This design was run with modified .lib files in place of the original ASAP7 PDK's. Gate delays, capacitances and power were changed (see the excerpt below), so these are not the results of the original ASAP7. The PDK's .lef, .gds and wire RC files are unchanged.

`config.mk`:
```
export PLATFORM = asap7
export DESIGN_NAME = p2s_bit_scheduler
export DESIGN_NICKNAME = d
export VERILOG_FILES = /design/src/rtl/p2s_bit_scheduler.sv
export SDC_FILE = /design/constraint.sdc
export NUM_CORES = 1
export LEC_CHECK = 0
export BUFFER_PORTS_ARGS = -buffer_cell BUFx2_ASAP7_75t_R
export CORE_MARGIN = 1
export CORE_UTILIZATION = 48
export CORNER = WC
export CTS_CLUSTER_SIZE = 20
export DETAILED_ROUTE_END_ITERATION = 8
export PLACE_DENSITY_LB_ADDON = 0.12
export SYNTH_ARGS = -nofsm -noshare
export SYNTH_HDL_FRONTEND = slang
export SYNTH_SLANG_ARGS = --single-unit
export WC_NLDM_LIB_FILES = /design/modified/asap7sc7p5t_AO_RVT_SS_nldm_211120.lib /design/modified/asap7sc7p5t_INVBUF_RVT_SS_nldm_220122.lib /design/modified/asap7sc7p5t_OA_RVT_SS_nldm_211120.lib /design/modified/asap7sc7p5t_SIMPLE_RVT_SS_nldm_211120.lib /design/modified/asap7sc7p5t_SEQ_RVT_SS_nldm_220123.lib
```
`constraint.sdc`:
```
# times in ps, capacitances in fF
create_clock -name clk -period 1040 [get_ports clk]
set_input_delay 0 -clock clk [delete_from_list [all_inputs] [get_ports clk]]
set_output_delay 0 -clock clk [all_outputs]
set_load 10 [all_outputs]
```
`src/rtl/p2s_bit_scheduler.sv`:
```
`default_nettype none
// ============================================================================
// Module   : p2s_bit_scheduler
// Purpose  : Serializes 16-QAM slicer decisions ({Q,I}, MSB first) through a
//            2-deep symbol buffer. Tracks frame position and flags sticky
//            buffer overrun and underrun conditions.
// Revision : 1.0 - initial release
// ============================================================================
module p2s_bit_scheduler #(
    parameter int FRAME_SYMS = 16,
    parameter int SYM_CNT_W  = 8
) (
    input  logic                 clk,
    input  logic                 reset,
    input  logic                 sam_clk_en,
    input  logic                 sym_clk_en,
    input  logic [1:0]           from_slicer_I,
    input  logic [1:0]           from_slicer_Q,
    input  logic                 enable,
    input  logic                 err_clear,
    output logic                 p_to_s,
    output logic                 bit_valid,
    output logic                 frame_start,
    output logic [SYM_CNT_W-1:0] sym_idx,
    output logic                 busy,
    output logic                 overrun,
    output logic                 underrun
);

    localparam logic [1:0] c_IDLE  = 2'd0;
    localparam logic [1:0] c_WAIT  = 2'd1;
    localparam logic [1:0] c_RUN   = 2'd2;
    localparam logic [1:0] c_DRAIN = 2'd3;

    localparam logic [SYM_CNT_W-1:0] c_LAST_SYM = SYM_CNT_W'(FRAME_SYMS - 1);

    logic [1:0]           r_state;
    logic [1:0]           w_state_nxt;
    logic [3:0]           r_buf0;      // head of the symbol buffer
    logic [3:0]           r_buf1;
    logic [1:0]           r_cnt;       // occupancy, 0..2
    logic [1:0]           r_bit_cnt;
    logic                 r_p_to_s;
    logic                 r_bit_valid;
    logic                 r_frame_start;
    logic [SYM_CNT_W-1:0] r_sym_idx;
    logic                 r_overrun;
    logic                 r_underrun;

    logic [3:0]           w_word;
    logic                 w_emit;
    logic                 w_pop;
    logic                 w_push_req;
    logic                 w_push;
    logic                 w_drop;
    logic [1:0]           w_bit_cnt_adv;
    logic                 w_to_idle;
    logic                 w_underrun_set;

    assign w_word        = {from_slicer_Q, from_slicer_I};
    assign w_emit        = ((r_state == c_RUN) || (r_state == c_DRAIN)) && sam_clk_en && (r_cnt != 2'd0);
    assign w_pop         = w_emit && (r_bit_cnt == 2'd3);
    assign w_push_req    = sym_clk_en && ((r_state == c_WAIT) || (r_state == c_RUN));
    // A full buffer still accepts a word when the head leaves in the same cycle
    assign w_push        = w_push_req && ((r_cnt != 2'd2) || w_pop);
    assign w_drop        = w_push_req && !w_push;
    assign w_bit_cnt_adv = w_emit ? (r_bit_cnt + 2'd1) : r_bit_cnt;

    // Next-state decision; every entry to IDLE flushes the buffer and frame position
    always_comb begin
        w_state_nxt    = r_state;
        w_to_idle      = 1'b0;
        w_underrun_set = 1'b0;
        case (r_state)
            c_IDLE: begin
                if (enable) w_state_nxt = c_WAIT;
            end
            c_WAIT: begin
                if (!enable) begin
                    w_state_nxt = c_IDLE;
                    w_to_idle   = 1'b1;
                end else if ((r_cnt != 2'd0) || w_push) begin
                    w_state_nxt = c_RUN;
                end
            end
            c_RUN: begin
                if (!enable) begin
                    // On a symbol boundary there is nothing left to drain
                    if (w_bit_cnt_adv == 2'd0) begin
                        w_state_nxt = c_IDLE;
                        w_to_idle   = 1'b1;
                    end else begin
                        w_state_nxt = c_DRAIN;
                    end
                end else if (sam_clk_en && (r_cnt == 2'd0)) begin
                    w_state_nxt    = c_WAIT;
                    w_underrun_set = 1'b1;
                end
            end
            default: begin
                if ((r_bit_cnt == 2'd0) || w_pop) begin
                    w_state_nxt = c_IDLE;
                    w_to_idle   = 1'b1;
                end
            end
        endcase
    end

    // State register
    always_ff @(posedge clk) begin
        if (reset) r_state <= c_IDLE;
        else       r_state <= w_state_nxt;
    end

    // Two-entry symbol buffer; r_buf0 is always the word being serialized
    always_ff @(posedge clk) begin
        if (reset) begin
            r_buf0 <= 4'h0;
            r_buf1 <= 4'h0;
            r_cnt  <= 2'd0;
        end else if (w_to_idle) begin
            r_cnt  <= 2'd0;
        end else begin
            case ({w_push, w_pop})
                2'b10: begin
                    if (r_cnt == 2'd0) r_buf0 <= w_word;
                    else               r_buf1 <= w_word;
                    r_cnt <= r_cnt + 2'd1;
                end
                2'b01: begin
                    r_buf0 <= r_buf1;
                    r_cnt  <= r_cnt - 2'd1;
                end
                2'b11: begin
                    if (r_cnt == 2'd2) begin
                        r_buf0 <= r_buf1;
                        r_buf1 <= w_word;
                    end else begin
                        r_buf0 <= w_word;
                    end
                end
                default: ;
            endcase
        end
    end

    // Bit position within the current symbol and frame position
    always_ff @(posedge clk) begin
        if (reset) begin
            r_bit_cnt <= 2'd0;
            r_sym_idx <= '0;
        end else begin
            if (w_to_idle || w_underrun_set) r_bit_cnt <= 2'd0;
            else                             r_bit_cnt <= w_bit_cnt_adv;

            if (w_to_idle)                   r_sym_idx <= '0;
            else if (w_pop)                  r_sym_idx <= (r_sym_idx == c_LAST_SYM) ? '0 : r_sym_idx + 1'b1;
        end
    end

    // Registered serial output; p_to_s holds between valid pulses
    always_ff @(posedge clk) begin
        if (reset) begin
            r_p_to_s      <= 1'b0;
            r_bit_valid   <= 1'b0;
            r_frame_start <= 1'b0;
        end else begin
            if (w_emit) r_p_to_s <= r_buf0[2'd3 - r_bit_cnt];
            r_bit_valid   <= w_emit;
            r_frame_start <= w_emit && (r_bit_cnt == 2'd0) && (r_sym_idx == '0);
        end
    end

    // Sticky error flags; a new event outranks a simultaneous clear
    always_ff @(posedge clk) begin
        if (reset) begin
            r_overrun  <= 1'b0;
            r_underrun <= 1'b0;
        end else begin
            if (w_drop)              r_overrun  <= 1'b1;
            else if (err_clear)      r_overrun  <= 1'b0;
            if (w_underrun_set)      r_underrun <= 1'b1;
            else if (err_clear)      r_underrun <= 1'b0;
        end
    end

    assign p_to_s      = r_p_to_s;
    assign bit_valid   = r_bit_valid;
    assign frame_start = r_frame_start;
    assign sym_idx     = r_sym_idx;
    assign busy        = (r_state != c_IDLE);
    assign overrun     = r_overrun;
    assign underrun    = r_underrun;

endmodule
`default_nettype wire

```
`asap7_excerpts/config.mk`:
```
# From asap7/config.mk (excerpt)
# A value set with ?= is a default, which the design's own settings replace.
export DONT_USE_CELLS          = *x1p*_ASAP7* *xp*_ASAP7*
export DONT_USE_CELLS          += SDF* ICG*
export MIN_ROUTING_LAYER       ?= M2
export MIN_CLK_ROUTING_LAYER   ?= M4
export MAX_ROUTING_LAYER       ?= M7
```
`asap7_excerpts/tech.lef`:
```
# From asap7/lef/asap7_tech_1x_201209.lef (excerpt)
LAYER M1
  TYPE ROUTING ;
  DIRECTION VERTICAL ;
  PITCH 0.036 ;
  WIDTH 0.018 ;
END M1
LAYER M2
  TYPE ROUTING ;
  DIRECTION HORIZONTAL ;
  WIDTH 0.018 ;
  PITCH 0.045 0.036 ;
END M2
LAYER M3
  TYPE ROUTING ;
  DIRECTION VERTICAL ;
  PITCH 0.036 ;
  WIDTH 0.018 ;
END M3
LAYER M4
  TYPE ROUTING ;
  DIRECTION HORIZONTAL ;
  PITCH 0.048 ;
  WIDTH 0.024 ;
END M4
LAYER M5
  TYPE ROUTING ;
  DIRECTION VERTICAL ;
  PITCH 0.048 ;
  WIDTH 0.024 ;
END M5
LAYER M6
  TYPE ROUTING ;
  DIRECTION HORIZONTAL ;
  PITCH 0.064 ;
  WIDTH 0.032 ;
END M6
LAYER M7
  TYPE ROUTING ;
  DIRECTION VERTICAL ;
  PITCH 0.064 ;
  WIDTH 0.032 ;
  TYPE ROUTING ;
  DIRECTION VERTICAL ;
END M7
# From asap7/lef/asap7sc7p5t_28_R_1x_220121a.lef (excerpt)
SITE asap7sc7p5t
  CLASS CORE ;
  SIZE 0.054 BY 0.270 ;
END asap7sc7p5t
```
`asap7_excerpts/setRC.tcl`:
```
# From asap7/setRC.tcl (excerpt)
# Resistance in kohm and capacitance in fF, per um of wire. Final timing uses extracted values instead.
set_layer_rc -layer M2 -resistance 4.62311E-02 -capacitance 1.84542E-01
set_layer_rc -layer M3 -resistance 3.63251E-02 -capacitance 1.53955E-01
set_layer_rc -layer M4 -resistance 2.03083E-02 -capacitance 1.89434E-01
set_layer_rc -layer M5 -resistance 1.93005E-02 -capacitance 1.71593E-01
set_layer_rc -layer M6 -resistance 1.18619E-02 -capacitance 1.76146E-01
set_layer_rc -layer M7 -resistance 1.25311E-02 -capacitance 1.47030E-01
set_wire_rc -signal -resistance 3.23151E-02 -capacitance 1.73323E-01
set_wire_rc -clock -resistance 5.13971E-02 -capacitance 1.44549E-01
```
`asap7_excerpts/modified/cells.lib`:
```
/* modified .lib (not the original values) */
/* An excerpt, not the whole library; the values are the modified ones that the flow read. Cells:
   for some kinds of gate, the type with the most instances after synthesis. Some cells of the worst
   setup path after layout are included. Some of that path's arcs have their delay table, with only
   the index points near the path's slews and loads. Of an arc's conditions, only those that set its
   delay on the path are kept. The other tables are samples, cut to their first index points. Units
   and nominal conditions, the same in each file, are given once. Everything else is left out. */
/* /design/modified/asap7sc7p5t_AO_RVT_SS_nldm_211120.lib (modified) */
library (asap7sc7p5t_AO_RVT_SS_nldm_211120) {
  delay_model : table_lookup;
  capacitive_load_unit (1,ff);
  leakage_power_unit : "1pW";
  time_unit : "1ps";
  voltage_unit : "1V";
  input_threshold_pct_fall : 50;
  input_threshold_pct_rise : 50;
  nom_voltage : 0.63;
  output_threshold_pct_fall : 50;
  output_threshold_pct_rise : 50;
  slew_lower_threshold_pct_fall : 10;
  slew_lower_threshold_pct_rise : 10;
  slew_upper_threshold_pct_fall : 90;
  slew_upper_threshold_pct_rise : 90;
  lu_table_template (delay_template_7x7_x1) {
    variable_1 : input_net_transition;
    variable_2 : total_output_net_capacitance;
  }
  cell (AO32x1_ASAP7_75t_R) {
    area : 0.11664;
    leakage_power () {
      value : 2227.7;
    }
    pin (Y) {
      direction : output;
      function : "(A1 * A2 * A3) + (B1 * B2)";
      timing () {
        related_pin : "A1";
        timing_sense : positive_unate;
        timing_type : combinational;
        cell_rise (delay_template_7x7_x1) {
          index_1 ("5, 10");
          index_2 ("0.72, 1.44, 2.88");
          values ( \
            "34.0455, 40.2332, 51.0489", \
            "35.4777, 41.6813, 52.4602" \
          );
        }
      }
    }
    pin (A1) {
      direction : input;
      capacitance : 0.401601;
    }
    pin (A2) {
      direction : input;
      capacitance : 0.329254;
    }
    pin (A3) {
      direction : input;
      capacitance : 0.370792;
    }
    pin (B1) {
      direction : input;
      capacitance : 0.357237;
    }
    pin (B2) {
      direction : input;
      capacitance : 0.320861;
    }
  }
}
/* /design/modified/asap7sc7p5t_INVBUF_RVT_SS_nldm_220122.lib (modified) */
library (asap7sc7p5t_INVBUF_RVT_SS_nldm_211120) {
  lu_table_template (delay_template_7x7_x1) {
    variable_1 : input_net_transition;
    variable_2 : total_output_net_capacitance;
  }
  cell (BUFx6f_ASAP7_75t_R) {
    area : 0.1458;
    leakage_power () {
      value : 9561.53;
    }
    pin (Y) {
      direction : output;
      function : "A";
      timing () {
        related_pin : "A";
        timing_sense : positive_unate;
        timing_type : combinational;
        cell_rise (delay_template_7x7_x1) {
          index_1 ("5, 10");
          index_2 ("2.88, 5.76");
          values ( \
            "23.4082, 27.7263", \
            "25.5764, 29.968" \
          );
        }
      }
    }
    pin (A) {
      direction : input;
      capacitance : 1.39905;
    }
  }
  cell (INVx1_ASAP7_75t_R) {
    area : 0.04374;
    leakage_power () {
      value : 855.661;
    }
    pin (Y) {
      direction : output;
      function : "!A";
      timing () {
        related_pin : "A";
        timing_sense : negative_unate;
        timing_type : combinational;
        cell_rise (delay_template_7x7_x1) {
          index_1 ("5, 10");
          index_2 ("0.72, 1.44, 2.88");
          values ( \
            "12.2213, 17.9867, 29.3708", \
            "14.3978, 20.2029, 31.6001" \
          );
        }
      }
    }
    pin (A) {
      direction : input;
      capacitance : 0.688732;
    }
  }
}
/* /design/modified/asap7sc7p5t_OA_RVT_SS_nldm_211120.lib (modified) */
library (asap7sc7p5t_OA_RVT_SS_nldm_211120) {
  lu_table_template (delay_template_7x7_x1) {
    variable_1 : input_net_transition;
    variable_2 : total_output_net_capacitance;
  }
  power_lut_template (power_template_7x7_x1) {
    variable_1 : input_transition_time;
    variable_2 : total_output_net_capacitance;
  }
  cell (OA211x2_ASAP7_75t_R) {
    area : 0.11664;
    leakage_power () {
      value : 4556.78;
    }
    pin (Y) {
      direction : output;
      function : "(A1 * B * C) + (A2 * B * C)";
      internal_power () {
        related_pin : "C";
        when : "(!A1 * A2 * B)";
        rise_power (power_template_7x7_x1) {
          index_1 ("5, 10, 20");
          index_2 ("1.44, 2.88");
          values ( \
            "0.142762, 0.146503", \
            "0.142091, 0.145843", \
            "0.140909, 0.144959" \
          );
        }
      }
    }
    pin (A1) {
      direction : input;
      capacitance : 0.38464;
    }
    pin (A2) {
      direction : input;
      capacitance : 0.409193;
    }
    pin (B) {
      direction : input;
      capacitance : 0.310201;
    }
    pin (C) {
      direction : input;
      capacitance : 0.318883;
    }
  }
  cell (OA21x2_ASAP7_75t_R) {
    area : 0.10206;
    pin (Y) {
      direction : output;
      function : "(A1 * B) + (A2 * B)";
      timing () {
        related_pin : "A1";
        timing_sense : positive_unate;
        timing_type : combinational;
        cell_rise (delay_template_7x7_x1) {
          index_1 ("80, 160");
          index_2 ("1.44, 2.88, 5.76");
          values ( \
            "60.9743, 67.847, 79.8052", \
            "77.9077, 85.0996, 97.099" \
          );
        }
      }
    }
    pin (A1) {
      direction : input;
      capacitance : 0.436054;
    }
    pin (A2) {
      direction : input;
      capacitance : 0.461485;
    }
    pin (B) {
      direction : input;
      capacitance : 0.451867;
    }
  }
  cell (OAI21x1_ASAP7_75t_R) {
    area : 0.11664;
    pin (Y) {
      direction : output;
      function : "(!A1 * !A2) + (!B)";
      timing () {
        related_pin : "A2";
        timing_sense : negative_unate;
        timing_type : combinational;
        cell_fall (delay_template_7x7_x1) {
          index_1 ("160, 320");
          index_2 ("1.44, 2.88, 5.76");
          values ( \
            "45.7789, 59.0522, 80.4357", \
            "60.5735, 78.8562, 107.037" \
          );
        }
      }
    }
    pin (A1) {
      direction : input;
      capacitance : 0.874004;
    }
    pin (A2) {
      direction : input;
      capacitance : 0.743212;
    }
    pin (B) {
      direction : input;
      capacitance : 0.992426;
    }
  }
}
/* /design/modified/asap7sc7p5t_SIMPLE_RVT_SS_nldm_211120.lib (modified) */
library (asap7sc7p5t_SIMPLE_RVT_SS_nldm_211120) {
  lu_table_template (delay_template_7x7_x1) {
    variable_1 : input_net_transition;
    variable_2 : total_output_net_capacitance;
  }
  power_lut_template (power_template_7x7_x1) {
    variable_1 : input_transition_time;
    variable_2 : total_output_net_capacitance;
  }
  cell (AND3x1_ASAP7_75t_R) {
    area : 0.08748;
    leakage_power () {
      value : 2638.65;
    }
    pin (Y) {
      direction : output;
      function : "(A * B * C)";
      timing () {
        related_pin : "A";
        timing_sense : positive_unate;
        timing_type : combinational;
        cell_rise (delay_template_7x7_x1) {
          index_1 ("5, 10");
          index_2 ("0.72, 1.44");
          values ( \
            "28.4794, 33.6603", \
            "29.5544, 34.7047" \
          );
        }
      }
    }
    pin (A) {
      direction : input;
      capacitance : 0.669375;
    }
    pin (B) {
      direction : input;
      capacitance : 0.623582;
    }
    pin (C) {
      direction : input;
      capacitance : 0.622618;
    }
  }
  cell (NAND2x1_ASAP7_75t_R) {
    area : 0.08748;
    leakage_power () {
      value : 1132.09;
    }
    pin (Y) {
      direction : output;
      function : "(!A) + (!B)";
      timing () {
        related_pin : "B";
        timing_sense : negative_unate;
        timing_type : combinational;
        cell_rise (delay_template_7x7_x1) {
          index_1 ("20, 40, 80");
          index_2 ("5.76, 11.52");
          values ( \
            "69.7693, 120.662", \
            "79.8031, 130.559", \
            "100.442, 151.164" \
          );
        }
      }
    }
    pin (A) {
      direction : input;
      capacitance : 1.06363;
    }
    pin (B) {
      direction : input;
      capacitance : 1.06311;
    }
  }
  cell (NAND3x1_ASAP7_75t_R) {
    area : 0.16038;
    pin (Y) {
      direction : output;
      function : "(!A) + (!B) + (!C)";
      timing () {
        related_pin : "C";
        timing_sense : negative_unate;
        timing_type : combinational;
        cell_rise (delay_template_7x7_x1) {
          index_1 ("40, 80");
          index_2 ("1.44, 2.88");
          values ( \
            "52.5703, 65.7555", \
            "71.2898, 86.6002" \
          );
        }
      }
    }
    pin (A) {
      direction : input;
      capacitance : 1.38609;
    }
    pin (B) {
      direction : input;
      capacitance : 1.34678;
    }
    pin (C) {
      direction : input;
      capacitance : 1.28717;
    }
  }
  cell (NOR2x1_ASAP7_75t_R) {
    area : 0.08748;
    leakage_power () {
      value : 2772.69;
    }
    pin (Y) {
      direction : output;
      function : "(!A * !B)";
      timing () {
        related_pin : "A";
        timing_sense : negative_unate;
        timing_type : combinational;
        cell_rise (delay_template_7x7_x1) {
          index_1 ("5, 10, 20");
          index_2 ("0.72, 1.44");
          values ( \
            "22.451, 29.9376", \
            "25.0786, 32.6209", \
            "29.6275, 37.2261" \
          );
        }
      }
    }
    pin (A) {
      direction : input;
      capacitance : 1.09064;
    }
    pin (B) {
      direction : input;
      capacitance : 1.10856;
    }
  }
  cell (OR3x1_ASAP7_75t_R) {
    area : 0.08748;
    leakage_power () {
      value : 1826.64;
    }
    pin (Y) {
      direction : output;
      function : "(A) + (B) + (C)";
      timing () {
        related_pin : "A";
        timing_sense : positive_unate;
        timing_type : combinational;
        cell_rise (delay_template_7x7_x1) {
          index_1 ("5, 10, 20");
          index_2 ("0.72, 1.44, 2.88");
          values ( \
            "18.2883, 22.9213, 31.7993", \
            "19.9462, 24.6021, 33.5218", \
            "23.2526, 27.8837, 36.7021" \
          );
        }
      }
      internal_power () {
        related_pin : "C";
        rise_power (power_template_7x7_x1) {
          index_1 ("5, 10");
          index_2 ("0.72, 1.44");
          values ( \
            "0.0488238, 0.050575", \
            "0.0478479, 0.0495996" \
          );
        }
      }
    }
    pin (A) {
      direction : input;
      capacitance : 0.549179;
    }
    pin (B) {
      direction : input;
      capacitance : 0.510903;
    }
    pin (C) {
      direction : input;
      capacitance : 0.511424;
    }
  }
  cell (XNOR2x1_ASAP7_75t_R) {
    area : 0.17496;
    leakage_power () {
      value : 7843.77;
    }
    pin (Y) {
      direction : output;
      function : "(A * B) + (!A * !B)";
    }
    pin (A) {
      direction : input;
      capacitance : 1.23986;
    }
    pin (B) {
      direction : input;
      capacitance : 1.24771;
    }
  }
  cell (XOR2x2_ASAP7_75t_R) {
    area : 0.16038;
    pin (Y) {
      direction : output;
      function : "(A * !B) + (!A * B)";
      timing () {
        related_pin : "A";
        timing_sense : positive_unate;
        timing_type : combinational;
        when : "!B";
        cell_fall (delay_template_7x7_x1) {
          index_1 ("40, 80, 160, 320");
          index_2 ("1.44, 2.88");
          values ( \
            "71.5843, 79.4033", \
            "87.8202, 95.9023", \
            "110.132, 118.679", \
            "140.01, 149.584" \
          );
        }
      }
    }
    pin (A) {
      direction : input;
      capacitance : 0.754057;
    }
    pin (B) {
      direction : input;
      capacitance : 0.802029;
    }
  }
}
/* /design/modified/asap7sc7p5t_SEQ_RVT_SS_nldm_220123.lib (modified) */
library (asap7sc7p5t_SEQ_RVT_SS_nldm_220123) {
  lu_table_template (delay_template_7x7) {
    variable_1 : input_net_transition;
    variable_2 : total_output_net_capacitance;
  }
  power_lut_template (passive_power_template_7x1) {
    variable_1 : input_transition_time;
  }
  cell (DFFHQNx1_ASAP7_75t_R) {
    area : 0.2916;
    leakage_power () {
      value : 4785.32;
    }
    pin (QN) {
      direction : output;
      function : "IQN";
      timing () {
        related_pin : "CLK";
        timing_sense : non_unate;
        timing_type : rising_edge;
        cell_fall (delay_template_7x7) {
          index_1 ("80, 160");
          index_2 ("2.88, 5.76, 11.52");
          values ( \
            "107.555, 125.657, 155.302", \
            "121.728, 139.831, 169.509" \
          );
        }
      }
    }
    pin (CLK) {
      direction : input;
      capacitance : 0.509167;
      internal_power () {
        when : "(!D * !QN)";
        fall_power (passive_power_template_7x1) {
          index_1 ("5, 10, 20");
          values ( \
            "0.442276, 0.440215, 0.4362" \
          );
        }
      }
    }
    pin (D) {
      direction : input;
      capacitance : 0.598188;
    }
    ff (IQN,IQNN) {
      clocked_on : "CLK";
      next_state : "!D";
    }
  }
}
```
The following results are with the modified .lib, not the original.
Word level (Yosys, flattened, before mapping)
Cells that the tools add are included.
{"block": "classes", "add_sub_neg": 5, "n_lt_le_gt_ge": 1, "eq_ne": 16, "muxes": 30, "bitwise_logic": 1, "n_reduce_logical": 34}
{"op": "two-way mux 2 bit", "n": 8}
{"op": "two-way mux 4 bit", "n": 4}
{"op": "== test 2 bit, second input constant", "n": 6}
{"op": "case mux 4 bit (3 select lines)", "n": 1}
{"op": "nonzero test 2 bit", "n": 6}
{"op": "two-way mux 1 bit", "n": 11}
{"op": "!= test 2 bit, second input constant", "n": 5}
{"op": "logical AND 1 bit", "n": 9}
{"op": "adder 8 x 1 -> 8 bit, second input constant", "n": 1}
{"op": "== test 8 x 4 -> 1 bit, second input constant", "n": 1}
{"op": "zero test 2 bit", "n": 4}
{"op": "zero test 8 bit", "n": 1}
{"op": "two-way mux 8 bit", "n": 1}
{"op": "case mux 4 bit (2 select lines)", "n": 1}
{"op": "AND reduction 4 bit", "n": 2}
{"op": "logical OR 1 bit", "n": 6}
{"op": "!= test 3 x 2 -> 1 bit, second input constant", "n": 2}
{"op": "case mux 2 bit (3 select lines)", "n": 1}
{"op": "adder 2 x 1 -> 2 bit, second input constant", "n": 2}
{"op": "== test 2 x 1 -> 1 bit, second input constant", "n": 2}
{"op": "case mux 2 bit (2 select lines)", "n": 1}
{"op": "nonzero test 4 bit", "n": 1}
{"op": "OR reduction 2 bit", "n": 2}
{"op": "less-than comparator 2 x 3 -> 1 bit, second input constant", "n": 1}
{"op": "other kinds (8)", "n": 8}
{"block": "word_totals", "reg_bits": 27, "input_bits": 10, "word_cells": 98}

Longest topological paths before layout
{"block": "logic_depth", "word_depth": 11, "mapped_depth": 8, "mapped_depth_nobuf": 5}

Least setup slack after synthesis
No wires, ideal clock.
{"block": "synth_timing", "path_kind": "flip-flop to flip-flop", "startpoint": "register r_cnt[1]", "endpoint": "register r_bit_cnt[1]", "setup_ps": 28.2, "arrival_time_ps": 446.5, "t_required_ps": 1011.8, "path_slack_ps": 565.2, "path_stages_with_launch": 8, "path_buffers": 2, "synth_period_minus_slack_ps": 474.8, "cell_sequence": "DFFHQNx1 NAND2x2 AND3x1 OA21x2 BUFx2 AND3x2 BUFx5 AND4x1"}
{"block": "synth_via", "elab_chain_len": 9, "elab_cells_between_ends": 17, "cone_classes": "mux (8); reduce/logical (9)"}
{"item": "start, declared", "line_no": "41", "rtl": "logic [1:0] r_cnt;"}
{"item": "start signal, assigned", "line_no": "128", "rtl": "r_cnt <= r_cnt + 2'd1;"}
{"item": "start signal, assigned", "line_no": "132", "rtl": "r_cnt <= r_cnt - 2'd1;"}
{"item": "nonzero test 2 bit", "line_no": "61", "rtl": "assign w_emit = ((r_state == c_RUN) || (r_state == c_DRAIN)) && sam_clk_en && (r_cnt != 2'd0);"}
{"item": "logical AND 1 bit", "line_no": "61"}
{"item": "two-way mux 2 bit", "line_no": "67", "rtl": "assign w_bit_cnt_adv = w_emit ? (r_bit_cnt + 2'd1) : r_bit_cnt;"}
{"item": "zero test 2 bit", "line_no": "89", "rtl": "if (w_bit_cnt_adv == 2'd0) begin"}
{"item": "two-way mux 1 bit", "line_no": "89"}
{"item": "two-way mux 1 bit", "line_no": "87", "rtl": "if (!enable) begin"}
{"item": "case mux 1 bit (3 select lines)", "line_no": "74", "rtl": "case (r_state)"}
{"item": "logical OR 1 bit", "line_no": "153", "rtl": "if (w_to_idle || w_underrun_set) r_bit_cnt <= 2'd0;"}
{"item": "OR reduction 2 bit (no line)"}
{"item": "end signal, assigned", "line_no": "154", "rtl": "else r_bit_cnt <= w_bit_cnt_adv;"}
{"item": "end, declared", "line_no": "42", "rtl": "logic [1:0] r_bit_cnt;"}
Parallel ways exist; a longest one is shown, timed or not.
A chain may end at the register's enable or synchronous reset.

Worst setup path in the final report
{"block": "layout_timing", "startpoint": "register r_state[1]", "endpoint": "register r_buf0[3]"}
{"block": "layout_via", "elab_chain_len": 11, "elab_cells_between_ends": 27, "cone_classes": "eq/ne (7); mux (6); bitwise (1); reduce/logical (13)"}
{"item": "start, declared", "line_no": "37", "rtl": "logic [1:0] r_state;"}
{"item": "start signal, assigned", "line_no": "111", "rtl": "if (reset) r_state <= c_IDLE;"}
{"item": "start signal, assigned", "line_no": "112", "rtl": "else r_state <= w_state_nxt;"}
{"item": "== test 2 bit (on tied branches)", "line_no": "61, 63, 74"}
{"item": "logical OR 1 bit", "line_no": "61"}
{"item": "logical AND 1 bit (2 in a row)", "line_no": "61"}
{"item": "two-way mux 2 bit", "line_no": "67"}
{"item": "zero test 2 bit", "line_no": "89"}
{"item": "two-way mux 1 bit", "line_no": "89"}
{"item": "two-way mux 1 bit", "line_no": "87"}
{"item": "case mux 1 bit (3 select lines)", "line_no": "74"}
{"item": "NOT 1 bit (no line)"}
{"item": "AND reduction 3 bit (no line)"}
{"item": "end signal, assigned", "line_no": "126", "rtl": "if (r_cnt == 2'd0) r_buf0 <= w_word;"}
{"item": "end signal, assigned", "line_no": "131", "rtl": "r_buf0 <= r_buf1;"}
{"item": "end signal, assigned", "line_no": "136", "rtl": "r_buf0 <= r_buf1;"}
{"item": "end, declared", "line_no": "39", "rtl": "logic [3:0] r_buf0;"}
Parallel ways exist; a longest one is shown, timed or not.

Use of the excerpt's cells after synthesis
{"cell_type": "INVx1", "n": 29, "area_um2": 1.268}
{"cell_type": "DFFHQNx1", "n": 27, "area_um2": 7.873}
{"cell_type": "OR3x1", "n": 16, "area_um2": 1.400}
{"cell_type": "OA211x2", "n": 12, "area_um2": 1.400}
{"cell_type": "OA21x2", "n": 12, "area_um2": 1.225}
{"cell_type": "NAND2x1", "n": 10, "area_um2": 0.875}
{"cell_type": "OAI21x1", "n": 9, "area_um2": 1.050}
{"cell_type": "AND3x1", "n": 8, "area_um2": 0.700}
{"cell_type": "BUFx6f", "n": 4, "area_um2": 0.583}
{"cell_type": "AO32x1", "n": 4, "area_um2": 0.467}
{"cell_type": "NOR2x1", "n": 3, "area_um2": 0.262}
{"cell_type": "XNOR2x1", "n": 2, "area_um2": 0.350}
{"cell_type": "NAND3x1", "n": 1, "area_um2": 0.160}
{"cell_type": "XOR2x2", "n": 1, "area_um2": 0.160}
{"cell_type": "types not in the excerpt (21)", "n": 50, "area_um2": 5.905}
{"cell_type": "all cells", "n": 188, "area_um2": 23.678}

Slew, load and delay along the final worst setup path
Loads are pin plus wire capacitance. Wire resistance can move a delay away from a plain table lookup.
{"block": "layout_path_start", "path_kind": "flip-flop to flip-flop", "launch_clk_at_ps": 97.0}
{"cell_type": "DFFHQNx1", "pins": "CLK -> QN", "edges": "rise -> fall", "input_wire_delay_ps": 0.0, "input_transition_ps": 98.7, "fanout": 15, "load_fF": 10.89, "arc_delay_ps": 154.5, "out_arrival_ps": 251.5}
{"cell_type": "XOR2x2", "pins": "A -> Y", "edges": "fall -> fall", "input_wire_delay_ps": 1.6, "input_transition_ps": 129.8, "fanout": 3, "load_fF": 2.26, "arc_delay_ps": 106.4, "out_arrival_ps": 359.6}
{"cell_type": "NAND2x1", "pins": "B -> Y", "edges": "fall -> rise", "input_wire_delay_ps": 0.2, "input_transition_ps": 37.3, "fanout": 10, "load_fF": 7.40, "arc_delay_ps": 92.6, "out_arrival_ps": 452.3}
{"cell_type": "OAI21x1", "pins": "A2 -> Y", "edges": "rise -> fall", "input_wire_delay_ps": 0.6, "input_transition_ps": 164.6, "fanout": 5, "load_fF": 3.27, "arc_delay_ps": 62.5, "out_arrival_ps": 515.4}
{"cell_type": "NAND3x1", "pins": "C -> Y", "edges": "fall -> rise", "input_wire_delay_ps": 0.1, "input_transition_ps": 73.2, "fanout": 4, "load_fF": 2.13, "arc_delay_ps": 75.2, "out_arrival_ps": 590.7}
{"cell_type": "OA21x2", "pins": "A1 -> Y", "edges": "rise -> rise", "input_wire_delay_ps": 0.1, "input_transition_ps": 82.0, "fanout": 1, "load_fF": 0.71, "arc_delay_ps": 57.9, "out_arrival_ps": 648.7}
{"block": "layout_path_end", "arrival_time_ps": 648.8, "t_required_ps": 1118.2, "path_slack_ps": 469.4}

The following results are with the modified .lib, not the original.
==> results.cfg <==
[clock_network]
post-cts-setup-buffers = 0
htreeDepth = 1
clkLatencyLatePin_ps = 98
cts_buffers = 3
cts_root_buffer = BUFx2
clkTransAtPathRegs_ps = 99
clock-sinks = 27
hold_buffers = 20
ctsResizeCount = 0
cts_tree = built
clock_path_buffers = 2

[setup_path]
start_kind = flip-flop
cp_num_buf_inv = 0
cp.required_ps = 1118
cp_cell_sequence = XOR2x2 -> NAND2x1 -> OAI21x1 -> NAND3x1 -> OA21x2
critical_path.max_stage_delay_ps = 154
critPathMaxFanout = 15
path_delay_family = simple AND/OR/NAND/NOR gates
endpoint_kind = flip-flop
slowest_stage = DFFHQNx1
crit_arrival_ps = 649
worstSetupPathType = flip-flop to flip-flop
reg2reg_from = r_state[1]
critPathLaunch = r_state[1]

[synthesis]
synth-seq-cells = 27
yosys-top-cells-area = DFFHQNx1 (33%), OA211x2 (5.9%), OR3x1 (5.9%)
synth.top_cells.by_count = INVx1 (29), DFFHQNx1 (27), OR3x1 (16), OA211x2 (12), OA21x2 (12)
async_flop_share_pct = 0
synthCells = 188
synthesis.nets = 198
synth_most_common_cell = INVx1
yosys_warnings = 1
avgSynthCellArea_sq_um = 0.126
synth_top_area_share_pct = 33.3
seq_area_frac_synth_pct = 33.3
yosysTopAreaCell = DFFHQNx1
synth_area_sq_um = 23.7
yosysUniqueCellTypes = 35
ys.flop_type = DFFHQNx1

[die]
die_y_um = 9.02
floorplan.initialDensity_pct = 50.4
num_io_pins = 24
die-area_sq_um = 81.4
fp.dieW_um = 9.02
core.rowCount = 25
core_sq_um = 47.0

[layout]
diodes = 0
areaGrowthSynthToFinish_pct = 14.7
nets = 233
fin_area_sq_um = 27.1
drive_gt1_share_pct = 41.4
stdcell_count = 272

[run]
cap_violations = 0

[place]
placed_cell_area_sq_um = 25.4
dp_hpwl_um = 312
portBuffers = 23
routabilityCongestion = 0.529
dp_cells = 248

[global_route]
grt_pass1_vias = 1709
globalRouteOverflowTotal = 0
grt_util_all_layers_pct = 6.92
grt_pass1_wl_um = 721
grt_max_degree = 20

[outcome]
status = finished clean

[routing]
avgViaCountPerCell = 6.58
wirelength_um = 433
drtPass1Iterations = 4
drc = 0
dr_total_vias = 1790
drt-wirelength-per-cell_um = 1.59
drtIter0Drc = 32
ant_nets = 0

[sta]
setup_viol = 0
min_period_over_period_pct = 54.9
grt_setup_unrepaired = no
finalHoldViolCount = 0
final_max_slew_viol_count = 0
period_needed_ps = 571
finalSetupTns_ps = 0
worst_slew_margin_rel_pct = 38.3
skew_ps = 11.7
fmax_mhz = 1750
timing_worst_slew_pin_value_ps = 197

[worst_hold_path]
hold_start = enable
worstHoldPathType = input port to flip-flop

[pwr]
p_leak_nw = 603
power.density_nw_per_um2 = 2240
vdd_drop_max_mv = 0.598
[layer usage]
layer	wire [um]	up-vias	GRT usage (%)	share of wire, %
M1	-	731	-	-
M2	163	950	14.5	38
M3	218	92	14.6	50
M4	35	17	1.93	8.1
M5	15	0	2.40	3.5
M6	0	0	0	0
M7	0	-	0	0
[worst min-delay path, stage by stage]
cell      delay (ps)
BUFx2             37
INVx1             22
AO21x1            32
AOI221x1          21
BUFx2             35
[flip-flops by register name (all words and copies together), names as in the netlist]
name and cells:
p_to_s 1, bit_valid 1, r_state 2, frame_start 1, r_buf0 4, r_bit_cnt 2, r_cnt 2, overrun 1
underrun 1, r_buf1 4, sym_idx 8
[cells in the final DEF (no fill, tap or decap), types with 2 or more instances in the layout]
cell type / count
OAI21x1: 9
OA211x2: 12
NAND2x1: 10
INVx1: 29
AO21x1: 3
BUFx2: 46
OR3x1: 16
AO32x1: 4
OR2x2: 2
AND2x2: 7
XNOR2x2: 2
NOR2x1: 3
OA21x2: 12
XNOR2x1: 2
AND3x1: 8
OR5x1: 3
AND4x1: 7
DFFHQNx1: 27
OA221x2: 4
OR4x1: 3
[kinds of logic after synthesis]
| family | synth area share [%] |
|---|---|
| AOI/OAI and AO/OA | 24.5 |
| xor gates and xnor gates | 3.51 |
| buffers and inverters | 11.5 |
| DFF | 33.3 |
| and+or+nand+nor | 27.2 |
[worst paths after layout]
| check | cells past startpoint | endpoint | slack (ps) |
|---|---|---|---|
| worst max-delay path | 5 | r_buf0[3] | 469 |
| worst min-delay path | 5 | r_state[1] | 13 |
| worst max register to register | 5 | r_buf0[3] | 469 |
| worst min register to register | 1 | frame_start | 99 |
[stage by stage]
stage	utilization (%)	hold slack [ps]	power, mW	worst slack (ps)
after floorplan	-	-1.53	0.0483	565
after global placement	53.9	43.9	0.0489	511
after detailed placement	53.9	43.5	0.0493	493
after CTS	57.7	9.66	0.0613	474
after global routing	57.7	15.6	0.0631	454
final	57.7	12.6	0.0609	469
[area by class of cell]
| cell class | count | area (sq um) |
|---|---|---|
| clock buffer | 3 | 0.219 |
| sequential | 27 | 7.87 |
| timing repair buffer | 43 | 3.13 |
| multi-input combinational | 119 | 13.1 |
| inverter | 29 | 1.27 |
| clock inverter | 1 | 0.117 |
| fill | 261 | 19.9 |
| tap | 50 | 1.46 |
[where the power goes]
group          internal [mW]  leakage, nW  switching [mW]
sequential            0.0275          106         0.00273
combinational        0.00851          490          0.0102
clock                0.00238         7.35         0.00901
(Power assumes the default switching activity.)
